<file path="src/rtl/system_sequencer.sv">
// system_sequencer: run controller sequencing IDLE -> LOADING -> EXECUTING -> HALTED.
// It owns the single RAM port and grants it to the loader, the CPU, then a debug reader.
//
// Ports:
//   clock, reset_n        clock and asynchronous active-low reset
//   start                 load+run request, honoured in IDLE or HALTED
//   loader_*              program loader handshake and RAM write channel
//   cpu_*                 CPU enable, RAM channel, PC and control state for halt detection
//   dbg_addr/dbg_rdata    debug read channel, live in HALTED
//   ram_*                 the shared RAM port
//   system_state, halted, timeout, access_violation, cycle_count   run status

module system_sequencer #(
    parameter int ADDR_WIDTH     = 16,
    parameter int DATA_WIDTH     = 16,
    parameter int HALT_CYCLES    = 5,
    parameter int TIMEOUT_CYCLES = 1000,
    parameter int CNT_WIDTH      = 16
) (
    input  logic                  clock,
    input  logic                  reset_n,
    input  logic                  start,
    output logic                  loader_start,
    input  logic                  loader_mem_write,
    input  logic [ADDR_WIDTH-1:0] loader_mem_addr,
    input  logic [DATA_WIDTH-1:0] loader_mem_wdata,
    input  logic                  loader_done,
    output logic                  cpu_run,
    input  logic                  cpu_mem_read,
    input  logic                  cpu_mem_write,
    input  logic [ADDR_WIDTH-1:0] cpu_mem_addr,
    input  logic [DATA_WIDTH-1:0] cpu_mem_wdata,
    output logic [DATA_WIDTH-1:0] cpu_mem_rdata,
    input  logic [15:0]           cpu_pc,
    input  logic [2:0]            cpu_state,
    input  logic [ADDR_WIDTH-1:0] dbg_addr,
    output logic [DATA_WIDTH-1:0] dbg_rdata,
    output logic                  ram_we,
    output logic [ADDR_WIDTH-1:0] ram_addr,
    output logic [DATA_WIDTH-1:0] ram_wdata,
    input  logic [DATA_WIDTH-1:0] ram_rdata,
    output logic [1:0]            system_state,
    output logic                  halted,
    output logic                  timeout,
    output logic                  access_violation,
    output logic [CNT_WIDTH-1:0]  cycle_count
);

    typedef enum logic [1:0] {
        S_IDLE = 2'd0,
        S_LOAD = 2'd1,
        S_EXEC = 2'd2,
        S_HALT = 2'd3
    } state_t;

    localparam int SW = (HALT_CYCLES < 1) ? 1 : $clog2(HALT_CYCLES + 1);

    state_t               state;
    state_t               state_nxt;
    logic [15:0]          prev_pc;
    logic [SW-1:0]        stall_cnt;
    logic [SW-1:0]        stall_inc;
    logic [CNT_WIDTH-1:0] cnt_inc;
    logic                 start_ok;
    logic                 halt_hit;
    logic                 to_hit;
    logic                 violation;

    // Read strobe carries no information here: RAM reads are combinational.
    logic unused_rd;
    assign unused_rd = cpu_mem_read;

    assign system_state = state;
    assign halted       = (state == S_HALT);

    always_comb begin
        start_ok  = start && ((state == S_IDLE) || (state == S_HALT));
        stall_inc = '0;
        if ((cpu_state == 3'd0) && (cpu_pc == prev_pc))
            stall_inc = stall_cnt + 1'b1;
        // Saturating increment so a huge timeout never wraps the counter.
        cnt_inc   = (&cycle_count) ? cycle_count : cycle_count + 1'b1;
        halt_hit  = (stall_inc == SW'(HALT_CYCLES));
        to_hit    = (cnt_inc == CNT_WIDTH'(TIMEOUT_CYCLES));
        violation = (loader_mem_write && (state != S_LOAD)) ||
                    (cpu_mem_write && (state != S_EXEC));
        state_nxt = state;
        unique case (state)
            S_IDLE, S_HALT: if (start_ok) state_nxt = S_LOAD;
            S_LOAD:         if (loader_done) state_nxt = S_EXEC;
            S_EXEC:         if (halt_hit || to_hit) state_nxt = S_HALT;
            default:        state_nxt = S_IDLE;
        endcase
    end

    always_ff @(posedge clock or negedge reset_n) begin
        if (!reset_n) begin
            state            <= S_IDLE;
            loader_start     <= 1'b0;
            cpu_run          <= 1'b0;
            timeout          <= 1'b0;
            access_violation <= 1'b0;
            cycle_count      <= '0;
            prev_pc          <= 16'hFFFF;
            stall_cnt        <= '0;
        end else begin
            state        <= state_nxt;
            cpu_run      <= (state_nxt == S_EXEC);
            loader_start <= start_ok;
            if (start_ok) begin
                timeout          <= 1'b0;
                access_violation <= 1'b0;
                cycle_count      <= '0;
                stall_cnt        <= '0;
                prev_pc          <= 16'hFFFF;
            end else if (state == S_EXEC) begin
                cycle_count <= cnt_inc;
                stall_cnt   <= stall_inc;
                prev_pc     <= cpu_pc;
                // A stall halt on the same edge takes precedence.
                if (to_hit && !halt_hit)
                    timeout <= 1'b1;
            end
            if (violation)
                access_violation <= 1'b1;
        end
    end

    always_comb begin
        ram_we        = 1'b0;
        ram_addr      = '0;
        ram_wdata     = '0;
        cpu_mem_rdata = '0;
        dbg_rdata     = '0;
        unique case (state)
            S_LOAD: begin
                ram_we   = loader_mem_write;
                ram_addr = loader_mem_addr;
                if (loader_mem_write)
                    ram_wdata = loader_mem_wdata;
            end
            S_EXEC: begin
                ram_we        = cpu_mem_write;
                ram_addr      = cpu_mem_addr;
                cpu_mem_rdata = ram_rdata;
                if (cpu_mem_write)
                    ram_wdata = cpu_mem_wdata;
            end
            S_HALT: begin
                ram_addr  = dbg_addr;
                dbg_rdata = ram_rdata;
            end
            default: ;
        endcase
    end

endmodule

</file>
<file path="config.mk">
export PLATFORM = asap7
export DESIGN_NAME = system_sequencer
export DESIGN_NICKNAME = d
export VERILOG_FILES = /design/src/rtl/system_sequencer.sv
export SDC_FILE = /design/constraint.sdc
export NUM_CORES = 1
export LEC_CHECK = 0
export BUFFER_PORTS_ARGS = -buffer_cell BUFx4_ASAP7_75t_R
export CAP_MARGIN = 20
export CORE_ASPECT_RATIO = 0.8
export CORE_MARGIN = 2.5
export CORE_UTILIZATION = 30
export CORNER = BC
export CTS_CLUSTER_SIZE = 40
export DETAILED_ROUTE_END_ITERATION = 12
export REMOVE_ABC_BUFFERS = 1
export SYNTH_ARGS = -nofsm -noshare
export SYNTH_HDL_FRONTEND = slang
export SYNTH_SLANG_ARGS = --single-unit
</file>
<file path="constraint.sdc">
# times in ps, capacitances in fF
create_clock -name clock -period 230 [get_ports clock]
set_input_delay 46 -clock clock [delete_from_list [all_inputs] [get_ports clock]]
set_output_delay 46 -clock clock [all_outputs]
set_load 10 [all_outputs]
</file>
==> out/results.tsv, run 1 <==
stage	metric	value	unit
cts	clk root buf	BUFx4	
critical_path	CP endpoint kind	output pin	
critical_path	CP max stage delay	44	ps
route	DRT iter0 DRCs	122	
die	core area	157	sq um
cts	CTS Hold Bufs	0	
timing	Max Fclk	4050	MHz
yosys	Syn Area/Cell	0.125	sq um
critical_path	Crit Path Class	flop to output pin	
timing	fin crit share	107	%
yosys	register area share after synthesis	32.2	%
global_route	first-pass GRT wire length	2.91	mm
global_route	grt ovf	0	
layout	FF/Latch Area	15.5	sq um
timing	Final Hold Viols	0	
timing	Worst Tran Pin Value	108	ps
layout	Finished Layout Cells	760	
die	I/O pin total	210	
route	antenna-violating nets left	0	
yosys	library cells used by synthesis	30	
critical_path	crit path max fanout	6	
timing	Sum Neg Setup Slack	-429	ps
yosys	synthesized instance count	387	
cts	CTS tree	built	
timing	clock skew	2.35	ps
route	DRC Markers	0	
critical_path	CP dominant cell by count	BUFx6f	
flow_run	maxcap violations	0	
critical_path	reg2reg start	cycle_count[0]$_DFFE_PN0P_	
outcome	failing checks	setup timing	
route	wire length per cell	2.60	um
placed_design	HPWL Detailed	1.58	mm
route	routed vias/inst	6.65	
cts	Clk Latency, worst-skew pair	42	ps
critical_path	slowest CP cell	DFFASRHQNx1	
die	Die Span Y	16.4	um
cts	CTS Buffer Depth	2	
layout	final std cell area, no fill	81.9	sq um
die	die area	314	sq um
route	final WL	1.98	mm
yosys	warnings from Yosys	1	
timing	Setup Viol. Count Final	35	
outcome	status	finished, violations left	
timing	unrepaired setup endpoints after global routing	yes	
critical_path	origin of the worst setup path	system_state[1]$_DFF_PN0_	
placed_design	placer congestion estimate	0.541	
timing	relative slew slack	66.3	%
die	initial core utilization	30.9	%
die	die width	19.2	um
global_route	gr usage total	7.38	%
power	P_leak	56.6	nW
yosys	leading area contributor after synthesis	DFFASRHQNx1	
layout	most common cell after layout, fill and taps aside	BUFx4	
critical_path	worst path cell trace	BUFx3, BUFx6f, BUFx6f, AND2x2, AO21x1, AO22x2, BUFx6f	
power	Pwr Density	34900	nW/um^2
critical_path	WP buf/inv	4	
route	First-pass DRT Iterations	4	
global_route	largest net degree at the start of global routing	42	
layout	NumNets Final	800	
layout	multi-input logic area	29.1	sq um
timing	tightest hold margin	13.5	ps
cts	clk sinks	41	
critical_path	FF-to-FF End	system_state[0]$_DFF_PN0_	
layout	fill count	846	
cts	Reg clk slew, reported paths	17	ps
timing	post-route setup slack	-16.7	ps
yosys	top cells by area, synth	DFFASRHQNx1, AND2x2, XNOR2x2	
yosys	Synth Cell Area	48.3	sq um
timing	min Tclk post-route	247	ps
global_route	vias in the first global route	4965	
yosys	Yosys top cell area share	32.2	%
critical_path	register-to-register setup slack	-5	ps
critical_path	CP delay by family, top	buffers and inverters	
placed_design	placed cells	732	
cts	CTS H-tree lvls	2	
placed_design	Port-buffer cells	208	
layout	commonest non-fill, non-tap cells in the layout	BUFx4, BUFx3, BUFx6f	
layout	share of layout cells above drive strength 1	59.3	%
layout	area grow syn2layout	69.5	%
route	Vias	5055	
yosys	FF+latch count, synth	41	
layout	ANT cells	0	
critical_path	R2R cell count	6	
cts	total CTS buffers	5	
timing	fin. max-slew vios	0	
hold_path	worst min-delay path class	primary input to asynchronous set/reset pin	
die	FP Rows	41	
power	maximum vdd ir drop	6.73	mV
critical_path	CP arrival	201	ps
critical_path	CP startpoint kind	flop	
critical_path	Crit path required time	184	ps
critical_path	WP depth	7	
placed_design	Area after DPL	75.5	sq um
[per-layer routing]
layer / track usage [%] / vias to the layer above / wire (um) / share of wire (%)
M7: 0 / - / 0 / 0
M3: 12.6 / 376 / 792 / 40
M4: 5.85 / 117 / 320 / 16
M1: - / 1904 / - / -
M6: 0 / 0 / 0 / 0
M2: 13.8 / 2658 / 648 / 33
M5: 4.72 / 0 / 218 / 11
[registers in the layout, indices dropped and copies added (netlist names)]
register          count
prev_pc              16
timeout               1
cpu_run               1
stall_cnt             3
loader_start          1
access_violation      1
system_state          2
cycle_count          16
[final cells by class]
type	instances	share of cell area, %
Multi-Input combinational cell	267	35.5
Clock buffer	7	0.925
Sequential cell	41	19.0
Tap cell	82	2.92
Tie cell	41	2.19
Inverter	47	2.56
Timing Repair Buffer	275	36.9
[synth_stat cells (all sizes together)]
library cell,n
AND3,23
NAND2,25
XNOR2,21
NOR2,5
OR5,5
OA21,7
AO32,22
OR4,10
AND2,41
OAI22,4
DFFASRHQN,41
AND5,3
AO21,33
OAI21,6
TIEHI,1
AOI21,2
INV,47
NOR3,3
OR3,17
BUF,31
OR2,3
OA211,18
AO22,19
[what timing repair did]
| item | 4_1_cts | 5_1_grt |
|---|---|---|
| pin swaps | 23 | 9 |
| setup endpoints to repair | 72 | 85 |
| setup buffers | 13 | 2 |
| gates cloned | 9 | 0 |
| gates resized for setup | 141 | 11 |
[through the flow]
stage	setup slack, ps	util, %	power (W)
after floorplan	-210	-	0.00176
after global placement	-16.4	48.2	0.00237
after detailed placement	-17.6	48.2	0.00238
after CTS	-15.7	52.0	0.00285
after global routing	-22.4	52.3	0.00294
final	-16.7	52.3	0.00286
[kinds of logic (layout without fill, tap and decap cells)]
logic type,count (synthesis),in the layout,synth area share (%)
XOR/XNOR,21,21,6.97
AND/OR/NAND/NOR,135,135,26.0
AO/OA/AOI/OAI,111,111,25.4
flip-flops,41,41,32.2
other,1,41,0.0905
buffers and inverters,78,329,9.41
[worst max path at each step]
stage | slack, ps | endpoint
after floorplan | -210 | cycle_count[7]$_DFFE_PN0P_
after global placement | -16 | timeout$_DFFE_PN0P_
after detailed placement | -18 | system_state[0]$_DFF_PN0_
after CTS | -16 | ram_addr[2]
after global routing | -22 | ram_addr[9]
final | -17 | ram_addr[1]
[report_power, final]
group	switching, W	total, W	internal (W)
Combinational	0.00126	0.00232	0.00106
Sequential	0.0000486	0.000378	0.000329
Clock	0.0000856	0.000163	0.0000773
Power figures use the tool's default switching activity.
==> inputs of run 2 (changes only) <==
Settings changed: CAP_MARGIN 20 to unset, CELL_PAD_IN_SITES_DETAIL_PLACEMENT set to 1, CELL_PAD_IN_SITES_GLOBAL_PLACEMENT set to 1, PLACE_DENSITY_LB_ADDON set to 0.1, SKIP_LAST_GASP set to 1.
==> out/results.tsv, run 2 (synthesis results as in run 1) <==
stage	metric	value	unit	change
route	wire length per cell	2.71	um	+4.1%
cts	clk root buf	BUFx4		
route	DRC Markers	0		unchanged
timing	Sum Neg Setup Slack	-559	ps	-130 ps
route	Vias	5096		+0.81%
power	Pwr Density	35700	nW/um^2	+2.3%
placed_design	placer congestion estimate	0.560		+3.4%
layout	fill count	1109		+31%
timing	min Tclk post-route	249	ps	+2.40 ps
hold_path	worst min-delay path class	primary input to asynchronous set/reset pin		
global_route	largest net degree at the start of global routing	42		unchanged
power	P_leak	62.6	nW	+11%
die	Die Span Y	16.4	um	unchanged
cts	clk sinks	41		unchanged
global_route	grt ovf	0		unchanged
cts	CTS H-tree lvls	2		unchanged
layout	commonest non-fill, non-tap cells in the layout	BUFx4, BUFx3, INVx1		
layout	share of layout cells above drive strength 1	58.8	%	-0.49 points
route	antenna-violating nets left	0		unchanged
cts	CTS Buffer Depth	2		unchanged
timing	relative slew slack	60.6	%	-5.7 points
global_route	first-pass GRT wire length	2.93	mm	+1.0%
layout	ANT cells	0		unchanged
timing	Worst Tran Pin Value	126	ps	+18.3 ps
layout	area grow syn2layout	78.9	%	
outcome	failing checks	setup timing		
critical_path	crit path max fanout	6		unchanged
route	First-pass DRT Iterations	4		unchanged
critical_path	Crit Path Class	flop to output pin		
critical_path	CP dominant cell by count	BUFx6f		
global_route	gr usage total	7.54	%	+0.16 points
layout	FF/Latch Area	15.5	sq um	unchanged
timing	post-route setup slack	-19.0	ps	-2.40 ps
critical_path	slowest CP cell	DFFASRHQNx1		
power	maximum vdd ir drop	8.64	mV	+28%
placed_design	HPWL Detailed	1.64	mm	+3.3%
timing	fin crit share	108	%	+1.0 points
placed_design	pre-CTS setup slack	-7.54	ps	+10.1 ps
route	DRT iter0 DRCs	77		-37%
cts	CTS tree	built		
layout	NumNets Final	803		+0.38%
critical_path	CP max stage delay	44	ps	about the same
route	final WL	2.07	mm	+4.6%
timing	Setup Viol. Count Final	59		+69%
die	FP Rows	41		unchanged
timing	Final Hold Viols	0		unchanged
route	routed vias/inst	6.67		+0.28%
route	DR WL M3	884	um	+12%
timing	fin. max-slew vios	0		unchanged
critical_path	CP startpoint kind	flop		
outcome	status	finished, violations left		
cts	total CTS buffers	5		unchanged
critical_path	CP arrival	203	ps	+2 ps
flow_run	maxcap violations	0		unchanged
die	die width	19.2	um	unchanged
layout	multi-input logic area	30.5	sq um	+4.9%
die	core area	157	sq um	unchanged
cts	Clk Latency, worst-skew pair	42	ps	about the same
layout	largest registers	cycle_count: 16 flops, prev_pc: 16 flops, stall_cnt: 3 flops		
placed_design	Port-buffer cells	208		unchanged
route	M2 WL	641	um	-1.1%
layout	most common cell after layout, fill and taps aside	BUFx4		
global_route	vias in the first global route	5168		+4.1%
cts	Reg clk slew, reported paths	18	ps	+2 ps
critical_path	CP endpoint kind	output pin		
timing	unrepaired setup endpoints after global routing	yes		
route	DR WL M4	255	um	-20%
die	initial core utilization	30.9	%	unchanged
die	die area	314	sq um	unchanged
timing	clock skew	2.34	ps	-0.0120 ps
critical_path	Crit path required time	184	ps	about the same
timing	Max Fclk	4020	MHz	-0.96%
die	I/O pin total	210		unchanged
critical_path	worst path cell trace	BUFx3, BUFx6f, BUFx12f, AND2x4, AO21x1, AO22x2, BUFx6f		
-- run 2: cell types whose count changed in the layout (fill, tap and decap cells not counted), sizes merged --
| cell | previous run | this run |
|---|---|---|
| BUF | 282 | 286 |
-- run 2: through the flow --
stage / hold WS [ps] / util, % / cell area [sq um] / power (W) / std cells
2_1_floorplan: 20.2 / - / 47.6 / 0.00176 / 396
3_3_place_gp: 48.5 / 48.5 / 76.0 / 0.00238 / 737
3_5_place_dp: 48.9 / 48.5 / 76.0 / 0.00240 / 737
4_1_cts: 16.2 / 53.1 / 83.2 / 0.00295 / 758
5_1_grt: 11.9 / 55.2 / 86.5 / 0.00318 / 764
6_report: 8.27 / 55.2 / 86.5 / 0.00309 / 764
-- run 2: metal layers --
layer | part of all wire, % | GRT usage [%]
M7 | 0 | 0
M6 | 0 | 0
M5 | 14 | 6.23
M4 | 12 | 5.26
M3 | 43 | 13.5
M2 | 31 | 12.8
-- run 2: final timing paths --
path,startpoint,end,slack (ps),cells past startpoint
worst max-delay path,system_state[1]$_DFF_PN0_,ram_addr[7],-19,7
worst min-delay path,reset_n,cycle_count[1]$_DFFE_PN0P_,8,1
worst max register to register,cycle_count[0]$_DFFE_PN0P_,system_state[0]$_DFF_PN0_,-6,6
worst min register to register,cycle_count[5]$_DFFE_PN0P_,cycle_count[5]$_DFFE_PN0P_,49,1
max in group asynchronous,reset_n,prev_pc[7]$_DFFE_PN1P_,153,1
min in group clock,loader_done,system_state[1]$_DFF_PN0_,24,2
-- run 2: report_power, final --
group / internal, W / switching, W / total (W)
logic: 0.00119 / 0.00130 / 0.00249
clock network: 0.000120 / 0.0000907 / 0.000211
registers: 0.000329 / 0.0000525 / 0.000381
-- run 2: cell type report --
class	count	area share, %
Clock buffer	8	1.26
Inverter	47	2.41
Multi-Input combinational cell	267	35.3
Sequential cell	41	18.0
Tap cell	82	2.77
Tie cell	41	2.07
Timing Repair Buffer	278	38.2
-- run 2: repair_timing --
action,CTS,global route
pin swaps,43,35
setup buffers,9,3
resized for setup,159,45
hold buffers,0,0
endpoints found under the setup margin,69,87
gates cloned,4,4
-- run 2: critical path: cells and delay by family, from the launching register on --
family | cells | cell delay, ps
buf+inv | 4 | 62
flops | 1 | 44
compound gates | 2 | 34
simple gates | 1 | 14
==> inputs of run 3 (changes only) <==
Settings changed: PLACE_DENSITY set to 0.84, PLACE_DENSITY_LB_ADDON 0.1 to unset.
==> out/results.tsv, run 3 (synthesis results as in run 1) <==
stage	metric	value	unit	change
layout	share of layout cells above drive strength 1	59.4	%	+0.56 points
cts	clk root buf	BUFx4		
global_route	grt ovf	0		unchanged
route	antenna-violating nets left	0		unchanged
timing	Max Fclk	4130	MHz	+2.8%
die	Die Span Y	16.4	um	unchanged
placed_design	Port-buffer cells	208		unchanged
critical_path	CP startpoint kind	flop		
timing	unrepaired setup endpoints after global routing	yes		
layout	largest registers	cycle_count: 16 flops, prev_pc: 16 flops, stall_cnt: 3 flops		
timing	min Tclk post-route	242	ps	-6.79 ps
hold_path	worst min-delay path class	primary input to asynchronous set/reset pin		
power	Pwr Density	35400	nW/um^2	-0.80%
global_route	gr usage total	8.00	%	+0.46 points
die	die area	314	sq um	unchanged
critical_path	reg2reg start	cycle_count[4]$_DFFE_PN0P_		
critical_path	CP endpoint kind	output pin		
critical_path	worst path cell trace	BUFx3, INVx4, AND2x4, BUFx12f, AO32x1, BUFx6f		
global_route	vias in the first global route	5178		+0.19%
placed_design	placer congestion estimate	0.576		+2.8%
route	DRC Markers	0		unchanged
cts	CTS tree	built		
timing	fin. max-slew vios	0		unchanged
power	Total Power	0.00305	W	-1.1%
cts	CTS H-tree lvls	2		unchanged
die	die width	19.2	um	unchanged
critical_path	register-to-register setup slack	-9	ps	-3 ps
timing	Sum Neg Setup Slack	-504	ps	+54.8 ps
critical_path	Crit path required time	184	ps	about the same
power	P_leak	62.8	nW	+0.26%
timing	fin crit share	105	%	-3.0 points
critical_path	crit path max fanout	7		+1
timing	Final Hold Viols	0		unchanged
cts	CTS Buffer Depth	2		unchanged
outcome	status	finished, violations left		
route	routed vias/inst	6.74		+1.1%
placed_design	Area after DPL	75.9	sq um	about the same
timing	relative slew slack	62.6	%	+2.0 points
timing	Worst Tran Pin Value	120	ps	-6.55 ps
die	FP Rows	41		unchanged
layout	fill count	1122		+1.2%
global_route	largest net degree at the start of global routing	42		unchanged
layout	fin util	55.1	%	-0.14 points
placed_design	HPWL Detailed	1.72	mm	+5.3%
outcome	failing checks	setup timing		
power	maximum vdd ir drop	10.4	mV	+20%
layout	most common cell after layout, fill and taps aside	BUFx4		
global_route	first-pass GRT wire length	3.11	mm	+5.9%
route	Vias	5164		+1.3%
layout	ANT cells	0		unchanged
critical_path	slowest CP cell	DFFASRHQNx1		
layout	area grow syn2layout	78.4	%	
critical_path	R2R cell count	6		unchanged
die	I/O pin total	210		unchanged
critical_path	CP max stage delay	45	ps	about the same
timing	post-route setup slack	-12.3	ps	+6.79 ps
die	core area	157	sq um	unchanged
cts	clk sinks	41		unchanged
route	DRT iter0 DRCs	80		+3.9%
timing	Setup Viol. Count Final	66		+12%
route	wire length per cell	2.83	um	+4.5%
route	final WL	2.17	mm	+4.7%
layout	final std cell area, no fill	86.2	sq um	-0.25%
cts	total CTS buffers	5		unchanged
timing	clock skew	2.70	ps	+0.368 ps
critical_path	CP arrival	196	ps	-7 ps
layout	commonest non-fill, non-tap cells in the layout	BUFx4, BUFx3, BUFx6f		
die	initial core utilization	30.9	%	unchanged
critical_path	Crit Path Class	flop to output pin		
route	First-pass DRT Iterations	4		unchanged
cts	Reg clk slew, reported paths	19	ps	about the same
layout	NumNets Final	805		+0.25%
flow_run	maxcap violations	0		unchanged
critical_path	FF-to-FF End	system_state[0]$_DFF_PN0_		
cts	Clk Latency, worst-skew pair	43	ps	about the same
==> run 3: critical path, delay by kind of cell (launching register included) <==
family                 cells  cell delay [ps]
DFF                        1               45
buffers and inverters      4               58
and+or+nand+nor            1               19
AOI/OAI and AO/OA          1               26
==> run 3: layer usage <==
| layer | vias to the layer above | global-route usage [%] | wire (um) |
|---|---|---|---|
| M1 | 1915 | - | - |
| M2 | 2757 | 13.9 | 679 |
| M3 | 354 | 15.4 | 984 |
| M4 | 138 | 5.29 | 272 |
| M5 | 0 | 4.99 | 232 |
| M6 | 0 | 0 | 0 |
| M7 | - | 0 | 0 |
==> run 3: layout make-up <==
| cell class | instances | area, sq um | share of cell area, % |
|---|---|---|---|
| tap | 82 | 2.39 | 2.77 |
| clock buffer | 6 | 0.744 | 0.862 |
| tie | 41 | 1.79 | 2.08 |
| sequential | 41 | 15.5 | 18.0 |
| timing repair buffer | 280 | 33.1 | 38.4 |
| clock inverter | 2 | 0.146 | 0.169 |
| inverter | 47 | 2.11 | 2.45 |
| multi-input combinational | 267 | 30.4 | 35.3 |
==> run 3: worst max path at each step <==
stage | from | endpoint | slack [ps]
detailed placement | cycle_count[4]$_DFFE_PN0P_ | system_state[0]$_DFF_PN0_ | -10
global route | system_state[1]$_DFF_PN0_ | ram_wdata[9] | -20
CTS | system_state[1]$_DFF_PN0_ | ram_addr[14] | -16
finish | system_state[1]$_DFF_PN0_ | ram_wdata[9] | -12
global placement | cycle_count[4]$_DFFE_PN0P_ | system_state[0]$_DFF_PN0_ | -9
floorplan | system_state[1]$_DFF_PN0_ | cycle_count[7]$_DFFE_PN0P_ | -210
==> run 3: power by group <==
part / internal [W] / switching [W] / leakage, nW
logic: 0.00118 / 0.00131 / 57.4
clock network: 0.0000861 / 0.0000959 / 0.707
registers: 0.000329 / 0.0000500 / 4.63
total: 0.00160 / 0.00146 / 62.8
==> run 3: per-stage QoR <==
stage / worst slack, ps / instances / hold slack (ps)
final: -12.3 / 766 / 7.88
after global routing: -19.7 / 766 / 8.99
after CTS: -15.6 / 764 / 14.7
after detailed placement: -10.0 / 737 / 50.4
after global placement: -9.12 / 737 / 50.4
after floorplan: -210 / 396 / 20.2
==> run 3: repair_timing <==
item                                    CTS  global route
setup buffers                            15             1
gates resized for setup                 179            28
pin swaps                                42            35
gates cloned                              4             2
endpoints found under the setup margin   52            93
hold buffers                              0             0
